===== src/rtl/nibble_serial_adder_if.sv =====
// Handshake bundle for nibble_serial_adder.
//   in_valid/in_ready   : operand handshake (a, b, c_in)
//   out_valid/out_ready : result handshake (sum, c_out, ovf)
// Modport slave is the adder side; master is the producer/consumer side.
interface nibble_serial_adder_if #(
  parameter int unsigned WIDTH = 16
);
  logic             in_valid;
  logic             in_ready;
  logic [WIDTH-1:0] a;
  logic [WIDTH-1:0] b;
  logic             c_in;
  logic             out_valid;
  logic             out_ready;
  logic [WIDTH-1:0] sum;
  logic             c_out;
  logic             ovf;

  modport slave (
    input  in_valid, a, b, c_in, out_ready,
    output in_ready, out_valid, sum, c_out, ovf
  );

  modport master (
    output in_valid, a, b, c_in, out_ready,
    input  in_ready, out_valid, sum, c_out, ovf
  );
endinterface


===== src/rtl/nibble_serial_adder.sv =====
// Sequential WIDTH-bit adder built around one 4-bit ripple slice. Operands are
// latched on accept, then one nibble (LSB first) is added per clock with the
// carry held in a register between nibbles. The result is presented with a
// valid/ready handshake and held until the consumer takes it.
//   clk : rising-edge clock
//   rst : synchronous active-high reset
//   bus : nibble_serial_adder_if.slave (operand and result handshakes)
module nibble_serial_adder #(
  parameter int unsigned WIDTH = 16
) (
  input  logic                   clk,
  input  logic                   rst,
  nibble_serial_adder_if.slave   bus
);

  localparam int unsigned NIB  = WIDTH / 4;
  localparam int unsigned CntW = (NIB > 1) ? $clog2(NIB) : 1;
  localparam logic [CntW-1:0] KLast = CntW'(NIB - 1);

  if ((WIDTH % 4) != 0 || WIDTH < 8) begin : g_width_check
    $error("nibble_serial_adder: WIDTH must be a multiple of 4 and >= 8");
  end

  typedef enum logic [1:0] {
    StIdle = 2'd0,
    StRun  = 2'd1,
    StDone = 2'd2
  } state_e;

  state_e           state_q, state_d;
  logic [WIDTH-1:0] a_q, a_d;
  logic [WIDTH-1:0] b_q, b_d;
  logic [WIDTH-1:0] sum_q, sum_d;
  logic [CntW-1:0]  k_q, k_d;
  logic             carry_q, carry_d;
  logic             c_out_q, c_out_d;
  logic             ovf_q, ovf_d;

  // Slice datapath
  logic [CntW+1:0]  bit_idx;
  logic [3:0]       a_nib;
  logic [3:0]       b_nib;
  logic [4:0]       slice_full;
  logic [3:0]       slice_s;
  logic             slice_c;
  logic             carry_into_msb;

  always_comb begin
    bit_idx        = {k_q, 2'b00};
    a_nib          = a_q[bit_idx +: 4];
    b_nib          = b_q[bit_idx +: 4];
    slice_full     = {1'b0, a_nib} + {1'b0, b_nib} + {4'b0000, carry_q};
    slice_s        = slice_full[3:0];
    slice_c        = slice_full[4];
    // Sum bit = a ^ b ^ carry-in, so carry-in to the top bit falls out directly.
    carry_into_msb = a_nib[3] ^ b_nib[3] ^ slice_s[3];
  end

  always_ff @(posedge clk) begin
    if (rst) begin
      state_q <= StIdle;
      a_q     <= '0;
      b_q     <= '0;
      sum_q   <= '0;
      k_q     <= '0;
      carry_q <= 1'b0;
      c_out_q <= 1'b0;
      ovf_q   <= 1'b0;
    end else begin
      state_q <= state_d;
      a_q     <= a_d;
      b_q     <= b_d;
      sum_q   <= sum_d;
      k_q     <= k_d;
      carry_q <= carry_d;
      c_out_q <= c_out_d;
      ovf_q   <= ovf_d;
    end
  end

  always_comb begin
    state_d = state_q;
    a_d     = a_q;
    b_d     = b_q;
    sum_d   = sum_q;
    k_d     = k_q;
    carry_d = carry_q;
    c_out_d = c_out_q;
    ovf_d   = ovf_q;

    unique case (state_q)
      StIdle: begin
        if (bus.in_valid) begin
          a_d     = bus.a;
          b_d     = bus.b;
          carry_d = bus.c_in;
          sum_d   = '0;
          k_d     = '0;
          state_d = StRun;
        end
      end
      StRun: begin
        sum_d[bit_idx +: 4] = slice_s;
        carry_d             = slice_c;
        k_d                 = k_q + 1'b1;
        if (k_q == KLast) begin
          c_out_d = slice_c;
          ovf_d   = carry_into_msb ^ slice_c;
          state_d = StDone;
        end
      end
      StDone: begin
        if (bus.out_ready) begin
          state_d = StIdle;
        end
      end
      default: begin
        state_d = StIdle;
      end
    endcase
  end

  assign bus.in_ready  = (state_q == StIdle);
  assign bus.out_valid = (state_q == StDone);
  assign bus.sum       = sum_q;
  assign bus.c_out     = c_out_q;
  assign bus.ovf       = ovf_q;

endmodule


===== src/flat_wrapper.sv =====
// flat-port wrapper written by rule: the top's interface ports become plain ports
module nibble_serial_adder_flat 
#(
  parameter int unsigned WIDTH = 16
)
  (clk, rst, bus_in_valid, bus_a, bus_b, bus_c_in, bus_out_ready, bus_in_ready, bus_out_valid, bus_sum, bus_c_out, bus_ovf);
  nibble_serial_adder_if #(.WIDTH(WIDTH)) bus_i ();
  input  logic clk;
  input  logic rst;
  input wire logic [$bits(bus_i.in_valid)-1:0] bus_in_valid;
  input wire logic [$bits(bus_i.a)-1:0] bus_a;
  input wire logic [$bits(bus_i.b)-1:0] bus_b;
  input wire logic [$bits(bus_i.c_in)-1:0] bus_c_in;
  input wire logic [$bits(bus_i.out_ready)-1:0] bus_out_ready;
  output wire logic [$bits(bus_i.in_ready)-1:0] bus_in_ready;
  output wire logic [$bits(bus_i.out_valid)-1:0] bus_out_valid;
  output wire logic [$bits(bus_i.sum)-1:0] bus_sum;
  output wire logic [$bits(bus_i.c_out)-1:0] bus_c_out;
  output wire logic [$bits(bus_i.ovf)-1:0] bus_ovf;
  assign bus_i.in_valid = bus_in_valid;
  assign bus_i.a = bus_a;
  assign bus_i.b = bus_b;
  assign bus_i.c_in = bus_c_in;
  assign bus_i.out_ready = bus_out_ready;
  assign bus_in_ready = bus_i.in_ready;
  assign bus_out_valid = bus_i.out_valid;
  assign bus_sum = bus_i.sum;
  assign bus_c_out = bus_i.c_out;
  assign bus_ovf = bus_i.ovf;
  nibble_serial_adder #(.WIDTH(WIDTH)) u_core (.clk(clk), .rst(rst), .bus(bus_i));
endmodule

===== config.mk =====
export PLATFORM = asap7
export DESIGN_NAME = nibble_serial_adder_flat
export DESIGN_NICKNAME = d
export VERILOG_FILES = /design/src/rtl/nibble_serial_adder_if.sv /design/src/rtl/nibble_serial_adder.sv /design/src/flat_wrapper.sv
export SDC_FILE = /design/constraint.sdc
export NUM_CORES = 1
export LEC_CHECK = 0
export BUFFER_PORTS_ARGS = -buffer_cell BUFx2_ASAP7_75t_R
export CAP_MARGIN = 25
export CORE_MARGIN = 1.2
export CORE_UTILIZATION = 36
export CORNER = TC
export DETAILED_ROUTE_END_ITERATION = 10
export MAX_ROUTING_LAYER = M5
export PLACE_DENSITY_LB_ADDON = 0.12
export SETUP_SLACK_MARGIN = 50.0
export SYNTH_ARGS = -nofsm -noshare
export SYNTH_HDL_FRONTEND = slang
export SYNTH_SLANG_ARGS = --single-unit

===== constraint.sdc =====
# times in ps, capacitances in fF
create_clock -name clk -period 630 [get_ports clk]
set_input_delay 126 -clock clk [delete_from_list [all_inputs] [get_ports clk]]
set_output_delay 126 -clock clk [all_outputs]
set_load 1 [all_outputs]

==> impl_metrics.py, run 1 <==
metrics = {
    "placed_design": {
        "globalplace.congestion": 0.593,
        "pre_cts_ws_ps": 154,
        "dp_hpwl_um": 568,
        "portBuffers": 56,
        "dp_cells": 418,
    },
    "synthesis": {
        "synth_area_per_cell_um2": 0.128,
        "yosys.area.top_type": "DFFHQNx1",
        "synth_commonest_cells": "55 x DFFHQNx1, 43 x INVx1, 43 x OA211x2",
        "ys_ff_latch": 55,
        "netlist_area_um2": 39.4,
        "ys_seq_area_frac": 0.408,
        "yosysMostFrequentCell": "DFFHQNx1",
        "synth_cells": 307,
        "synth_top_area_share": 0.408,
        "synth.distinct_cells": 28,
        "syn_nets": 346,
        "synthFlopType": "DFFHQNx1",
        "synth_area_leaders": "DFFHQNx1 41%, OA211x2 13%, NAND2x1 8.4%",
        "ys_warn_count": 1,
        "synth-async-reset-ratio": 0,
    },
    "clock_network": {
        "cts-buffers-inserted": 5,
        "cts_tree": "built",
        "htree_levels": 2,
        "clk_pin_slew_ps": 48,
        "root_buffer": "BUFx2",
        "ctsHoldBuffers": 0,
        "clock_path_buffers": 2,
        "clk_latency_ps": 59,
        "cts_setup_buffers": 0,
        "cts_resized": 0,
        "clock_sinks": 55,
    },
    "min_path": {
        "hp-class": "flop to flop",
    },
    "timing": {
        "worstMarginPinSlew_ps": 201,
        "fin_setup_tns_ps": 0,
        "slew_headroom": 0.372,
        "hold_viol_final": 0,
        "finClkSkew_ps": 5.99,
        "layout_min_cycle_time_ps": 481,
        "fin_crit_sh": 0.763,
        "setup-violations-final": 0,
        "final_max_slew_viol_count": 0,
        "fmax_mhz": 2080,
        "finalWorstSetupSlack_ps": 149,
        "whs_ps": 65.0,
        "rsz0062_at_grt": "false",
    },
    "cells_and_area": {
        "stdcell_count": 426,
        "diodes": 0,
        "area_growth_pct": 13.0,
        "layout-drive-gt1-share": 0.457,
        "multiInputGateArea_um2": 19.3,
        "regArea_um2": 16.0,
        "fill_cells": 584,
        "final_nets": 388,
    },
    "worst_setup_path": {
        "critPathMostFrequentCell": "FAx1",
        "endpoint_kind": "flop",
        "cpLargestDelayFamily": "adder cells",
        "slowest_delay_ps": 136,
        "slowest_stage": "FAx1",
        "cp_max_fo": 20,
        "timing.critical_path.buf_inv": 2,
        "cp_data_arrival_time_ps": 528,
        "crit_chain": "BUFx3 > OA211x2 > INVx1 > OA21x2 > FAx1 > FAx1 > OAI22x1 > AND2x2",
        "cp.required_ps": 677,
        "cp-start-kind": "flop",
        "path_class": "flop to flop",
    },
    "die": {
        "fp.coreArea_um2": 106,
        "pin_count": 57,
        "die_w_um": 12.9,
        "start_util": 0.370,
        "die_y_um": 12.9,
        "fp-row-count": 38,
        "die-area_um2": 165,
    },
    "drt": {
        "drc_errors": 0,
        "postRouteAntennaNets": 0,
        "vias": 2606,
        "m2_length_um": 334,
        "wl_m4_um": 35,
        "routed_wl_um": 762,
        "route.m3.wl_um": 365,
        "viasPerCell": 6.12,
        "drt-initial-drc-count": 66,
        "wire_per_inst_um": 1.79,
        "drt-pass1-iter-count": 3,
    },
    "grt": {
        "grt_usage": 0.0742,
        "gr-total-overflow": 0,
        "grt_pass1_vias": 2467,
        "grt_first_pass_wirelength_mm": 1.21,
        "grt_max_degree": 38,
    },
    "pwr": {
        "max-vdd-ir-drop_uv": 1640,
        "power_density_mw_per_mm2": 4760,
        "p_total_uw": 212,
        "leakagePower_uw": 0.0377,
    },
    "run_status": {
        "status": "finished clean",
    },
    "run": {
        "drv_cap": 0,
    },
}
through the flow:
stage                     area, um2  utilization
after floorplan                39.4            -
after global placement         43.8        0.412
after detailed placement       43.8        0.412
after CTS                      44.5        0.418
after global routing           44.5        0.418
final                          44.5        0.418
cell type report:
type                            count  area share
Clock buffer                        8      0.0151
Inverter                           44      0.0436
Multi-Input combinational cell    184       0.433
Sequential cell                    55       0.361
Tap cell                           76      0.0498
Timing Repair Buffer               59      0.0977
layout by cell type (no fill, tap or decap), drive strengths merged:
cell    count
NOR2       12
AO22        1
AND2       21
AOI221      1
DFFHQN     55
INV        44
MAJ         3
OR4         2
OR3         5
FA          2
OA211      43
OA21        6
AO21       12
NAND2      38
OR2        12
OAI22      11
AND3        4
XNOR2       5
AOI21       1
OA22        1
AO32        4
BUF        67
power breakdown:
group / leakage, uW / internal (uW) / total [uW] / switching, uW
logic: 0.0247 / 25.3 / 49.2 / 23.9
registers: 0.0123 / 110 / 116 / 5.32
clock network: 0.000682 / 15.4 / 47.0 / 31.5
cells by family after synthesis:
logic type      count (synthesis)  share of synthesized area
buf+inv                        68                      0.103
flops                          55                      0.408
xor+xnor                        5                     0.0211
compound gates                 80                      0.239
simple gates                   94                      0.210
fa+ha+maj                       5                     0.0204
flip-flops by register name, indices dropped and copies added, names as in the netlist:
register / cells
u_core.bus.sum: 16
u_core.carry_q: 1
u_core.a_q: 16
u_core.bus.c_out: 1
u_core.k_q: 2
u_core.state_q: 2
u_core.bus.ovf: 1
u_core.b_q: 16
final timing paths:
path / from / end / slack, ps / cells after the start
max: u_core.k_q[1] / u_core.bus.sum[1] / 149 / 8
min: u_core.bus.sum[4] / u_core.bus.sum[4] / 65 / 2
min reg2reg: u_core.bus.sum[4] / u_core.bus.sum[4] / 65 / 2
max reg2reg: u_core.k_q[1] / u_core.bus.sum[1] / 149 / 8
per-layer routing:
metal,vias to the layer above,track usage,part of all wire
M7,-,-,0
M4,31,0.0190,0.046
M3,94,0.111,0.48
M5,0,0.0171,0.035
M1,1091,-,-
M6,0,-,0
M2,1390,0.131,0.44
tightest hold or removal path, delay by kind of cell (launching register included):
kind,cells,cell delay (ps)
AO/OA/AOI/OAI,1,21
AND/OR/NAND/NOR,1,8
flip-flops,1,59
Note: power is estimated with default switching activity, not from simulation.
==> run 2, diff against run 1 <==
Clock period 630 ps to 470 ps, I/O delays scaled along.
==> impl_metrics.py, run 2 (synthesized netlist as in run 1, its figures left out) <==
metrics = {
    "run": {
        "drv_cap": 0,
    },
    "die": {
        "fp.coreArea_um2": 106,
        "start_util": 0.370,
        "die_y_um": 12.9,
        "fp-row-count": 38,
        "die-area_um2": 165,
        "pin_count": 57,
        "die_w_um": 12.9,
    },
    "worst_setup_path": {
        "cp_data_arrival_time_ps": 436,
        "cp-start-kind": "flop",
        "cp.required_ps": 515,
        "crit_start": "u_core.k_q[1]",
        "endpoint_kind": "flop",
        "r2r-start": "u_core.k_q[1]",
        "cp_max_fo": 12,
        "path_class": "flop to flop",
    },
    "timing": {
        "layout_min_cycle_time_ps": 392,
        "slew_headroom": 0.418,
        "fin_crit_sh": 0.834,
        "fin_setup_tns_ps": 0,
        "setup-violations-final": 0,
        "final_max_slew_viol_count": 0,
        "fmax_mhz": 2550,
        "finClkSkew_ps": 6.07,
        "worstMarginPinSlew_ps": 186,
        "hold_viol_final": 0,
        "rsz0062_at_grt": "false",
    },
    "drt": {
        "postRouteAntennaNets": 0,
        "drc_errors": 0,
        "viasPerCell": 6.00,
        "drt-pass1-iter-count": 4,
        "m2_length_um": 346,
        "wl_m4_um": 33,
        "routed_wl_um": 765,
        "wire_per_inst_um": 1.77,
        "route.m3.wl_um": 355,
        "vias": 2587,
        "drt-initial-drc-count": 58,
    },
    "cells_and_area": {
        "final_common_cell": "BUFx2",
        "most-common-layout-cells": "62 x BUFx2, 55 x DFFHQNx1, 43 x INVx1, 43 x OA211x2, 38 x NAND2x1",
        "area_growth_pct": 15.2,
        "final_nets": 393,
        "diodes": 0,
        "layout-drive-gt1-share": 0.465,
        "stdcell_count": 431,
    },
    "min_path": {
        "hp-start": "bus_out_ready",
        "hp-class": "input port to flop",
    },
    "placed_design": {
        "dp_cells": 422,
        "globalplace.congestion": 0.590,
        "portBuffers": 56,
        "dp_hpwl_um": 581,
    },
    "clock_network": {
        "clock_sinks": 55,
        "root_buffer": "BUFx2",
        "cts_tree": "built",
        "clk_latency_ps": 61,
        "cts-buffers-inserted": 5,
        "clk_pin_slew_ps": 50,
        "cts_resized": 0,
        "ctsHoldBuffers": 0,
        "htree_levels": 2,
        "clock_path_buffers": 2,
    },
    "run_status": {
        "status": "finished clean",
    },
    "pwr": {
        "power_density_mw_per_mm2": 6840,
        "leakagePower_uw": 0.0392,
        "max-vdd-ir-drop_uv": 2700,
    },
    "grt": {
        "grt_first_pass_wirelength_mm": 1.23,
        "gr-total-overflow": 0,
        "grt_usage": 0.0750,
        "grt_max_degree": 38,
        "grt_pass1_vias": 2542,
    },
}
==> run 2: cell type report <==
class / instances / area [um2]
fill: 568 / 61.0
multi-input combinational: 184 / 19.3
sequential: 55 / 16.0
timing repair buffer: 64 / 4.78
tap: 76 / 2.22
inverter: 44 / 1.94
clock buffer: 8 / 1.08
==> run 2: where the power goes <==
part           switching (uW)  internal (uW)  total [uW]
Sequential               6.50            148         154
Clock                    44.6           42.9        87.5
Combinational            33.0           35.2        68.3
Total                    84.1            226         310
==> run 2: what timing repair did <==
action                                  CTS  global route
setup buffers                             1             0
endpoints found under the setup margin    4             0
hold endpoints to repair                  0             0
==> run 2: routing by layer <==
metal	vias to the layer above	part of all wire	track usage
M3	87	0.46	0.109
M7	-	0	-
M6	0	0	-
M2	1366	0.45	0.140
M4	32	0.043	0.0152
M5	0	0.038	0.0171
M1	1102	-	-
==> run 2: worst max-delay path, stage by stage, from the launching register on <==
cell and delay (ps):
DFFHQNx1 98, INVx1 41, AO21x1 30, OA21x2 27
FAx1 38, FAx1 33, MAJx2 37, MAJx2 33
AO21x1 24, AOI221x1 16
==> run 2: worst paths after layout <==
check / endpoint / slack [ps] / cells past startpoint
setup / recovery: u_core.carry_q / 78 / 9
hold / removal: u_core.state_q[1] / 51 / 3
setup reg to reg: u_core.carry_q / 78 / 9
hold reg to reg: u_core.bus.sum[4] / 65 / 2
==> run 2: per-stage QoR <==
step	hold WS [ps]	total power, uW	area, um2	utilization	worst slack (ps)
2_1_floorplan	64.8	217	39.4	-	51.8
3_3_place_gp	66.4	228	44.2	0.415	49.3
3_5_place_dp	66.5	228	44.2	0.415	41.5
4_1_cts	51.3	313	45.3	0.426	74.0
5_1_grt	48.2	320	45.3	0.426	67.0
6_report	51.3	310	45.3	0.426	78.2
==> run 3, diff against run 2 <==
Clock period 470 ps to 365 ps, I/O delays scaled along.
==> impl_metrics.py, run 3 (synthesized netlist as in run 1, its figures left out) <==
metrics = {
    "cells_and_area": {
        "fin_util": 0.438,
        "final_nets": 406,
        "most-common-layout-cells": "62 x BUFx2, 55 x DFFHQNx1, 43 x INVx1, 43 x OA211x2, 38 x NAND2x1",
        "layout-drive-gt1-share": 0.484,
        "final_common_cell": "BUFx2",
        "multiInputGateArea_um2": 19.3,
        "diodes": 0,
        "fill_cells": 597,
        "stdcell_count": 444,
        "area_growth_pct": 18.5,
        "regArea_um2": 16.0,
    },
    "grt": {
        "gr-total-overflow": 0,
        "grt_max_degree": 44,
        "grt_first_pass_wirelength_mm": 1.20,
        "grt_pass1_vias": 2559,
        "grt_usage": 0.0722,
    },
    "die": {
        "start_util": 0.370,
        "fp-row-count": 38,
        "fp.coreArea_um2": 106,
        "die-area_um2": 165,
        "die_y_um": 12.9,
        "die_w_um": 12.9,
        "pin_count": 57,
    },
    "placed_design": {
        "portBuffers": 56,
        "dp_hpwl_um": 562,
        "dp_cells": 435,
        "globalplace.congestion": 0.570,
    },
    "drt": {
        "drc_errors": 0,
        "drt-pass1-iter-count": 3,
        "postRouteAntennaNets": 0,
        "vias": 2629,
        "routed_wl_um": 736,
        "viasPerCell": 5.92,
        "drt-initial-drc-count": 54,
        "wire_per_inst_um": 1.66,
    },
    "timing": {
        "final_max_slew_viol_count": 0,
        "fin_setup_tns_ps": 0,
        "rsz0062_at_grt": "true",
        "hold_viol_final": 0,
        "setup-violations-final": 0,
        "worstMarginPinSlew_ps": 100,
        "fmax_mhz": 2770,
        "finClkSkew_ps": 6.76,
        "layout_min_cycle_time_ps": 360,
        "slew_headroom": 0.686,
        "fin_crit_sh": 0.987,
    },
    "clock_network": {
        "clk_latency_ps": 61,
        "root_buffer": "BUFx2",
        "htree_levels": 2,
        "clock_sinks": 55,
        "cts-buffers-inserted": 5,
        "clk_pin_slew_ps": 51,
        "cts_tree": "built",
        "clock_path_buffers": 2,
    },
    "worst_setup_path": {
        "slowest_delay_ps": 67,
        "cp_max_fo": 4,
        "crit_chain": "BUFx3 > AND2x4 > AO21x1 > OA21x2 > FAx1 > FAx1 > MAJx2 > MAJx2 > AO21x1 > AOI221x1",
        "r2r-start": "u_core.k_q[1]",
        "cp_data_arrival_time_ps": 403,
        "r2r_slack_ps": 5,
        "slowest_stage": "DFFHQNx1",
        "endpoint_kind": "flop",
        "worstRegToRegCells": 10,
        "regToRegEndpoint": "u_core.carry_q",
        "cp-start-kind": "flop",
        "path_class": "flop to flop",
        "cp.required_ps": 408,
    },
    "min_path": {
        "hp-start": "bus_out_ready",
        "hp-class": "input port to flop",
        "min_to": "u_core.state_q[1]",
        "worstHoldPathCells": 3,
    },
    "pwr": {
        "leakagePower_uw": 0.0417,
        "cell_internal_pwr_uw": 295,
        "p_sw_uw": 108,
        "combinationalPowerShare": 0.230,
        "power_density_mw_per_mm2": 8640,
        "max-vdd-ir-drop_uv": 2890,
        "seqPwrFrac": 0.492,
        "switching_share": 0.268,
        "p_clk_frac": 0.278,
    },
    "run": {
        "drv_cap": 0,
    },
    "run_status": {
        "status": "finished clean",
    },
}
-- run 3: changes by cell type in the layout (fill, tap and decap cells not counted) --
cell,delta
BUFx3,+11
AND2x4,+1
BUFx6f,+2
AND2x2,-1
-- run 3: worst max-delay path by stage --
stage,from,endpoint,cells after the start
3_3_place_gp,u_core.k_q[1],u_core.bus.sum[13],8
3_5_place_dp,u_core.k_q[1],u_core.bus.sum[13],8
4_1_cts,u_core.k_q[1],u_core.carry_q,10
2_1_floorplan,u_core.k_q[1],u_core.bus.sum[13],10
6_report,u_core.k_q[1],u_core.carry_q,10
5_1_grt,u_core.k_q[1],u_core.carry_q,10
-- run 3: metal layers --
metal  up-vias  global-route usage  share of wire  wire length (um)
M4          35              0.0183          0.054                40
M5           0              0.0174          0.039                29
M7           -                   -              0                 0
M6           0                   -              0                 0
M2        1361               0.138           0.46               339
M1        1128                   -              -                 -
M3         105              0.0989           0.44               326
-- run 3: final cells by class --
type | count | share of cell area
Clock buffer | 8 | 0.0231
Inverter | 44 | 0.0416
Multi-Input combinational cell | 184 | 0.415
Sequential cell | 55 | 0.344
Tap cell | 76 | 0.0475
Timing Repair Buffer | 77 | 0.129
-- run 3: what timing repair did --
item,in CTS,in global routing
setup buffers,1,0
hold buffers,0,0
endpoints found under the setup margin,16,19
resized for setup,2,0
pin swaps,3,1
cloned,0,0
-- run 3: worst max-delay path: cells and delay by family, from the launching register on --
family | cells | cell delay (ps)
fa+ha+maj | 4 | 142
flops | 1 | 67
compound gates | 4 | 86
buf+inv | 1 | 28
simple gates | 1 | 20
-- run 3: stage by stage --
stage / worst slack (ps) / total power [uW] / hold slack [ps] / cell area (um2)
2_1_floorplan: -37.0 / 280 / 64.8 / 39.8
3_3_place_gp: -34.2 / 298 / 66.6 / 45.4
6_report: 4.60 / 403 / 30.8 / 46.6
3_5_place_dp: -41.0 / 298 / 66.9 / 45.4
4_1_cts: -7.55 / 406 / 30.0 / 46.6
5_1_grt: -11.0 / 416 / 28.3 / 46.6
-- run 3: power groups by stage --
stage / clock network [uW] / logic (uW) / registers (uW)
after detailed placement: 0 / 91.9 / 206
final: 112 / 92.7 / 198
after global routing: 119 / 98.2 / 199
after floorplan: 0 / 75.9 / 205
after global placement: 0 / 91.7 / 207
after CTS: 114 / 93.8 / 198
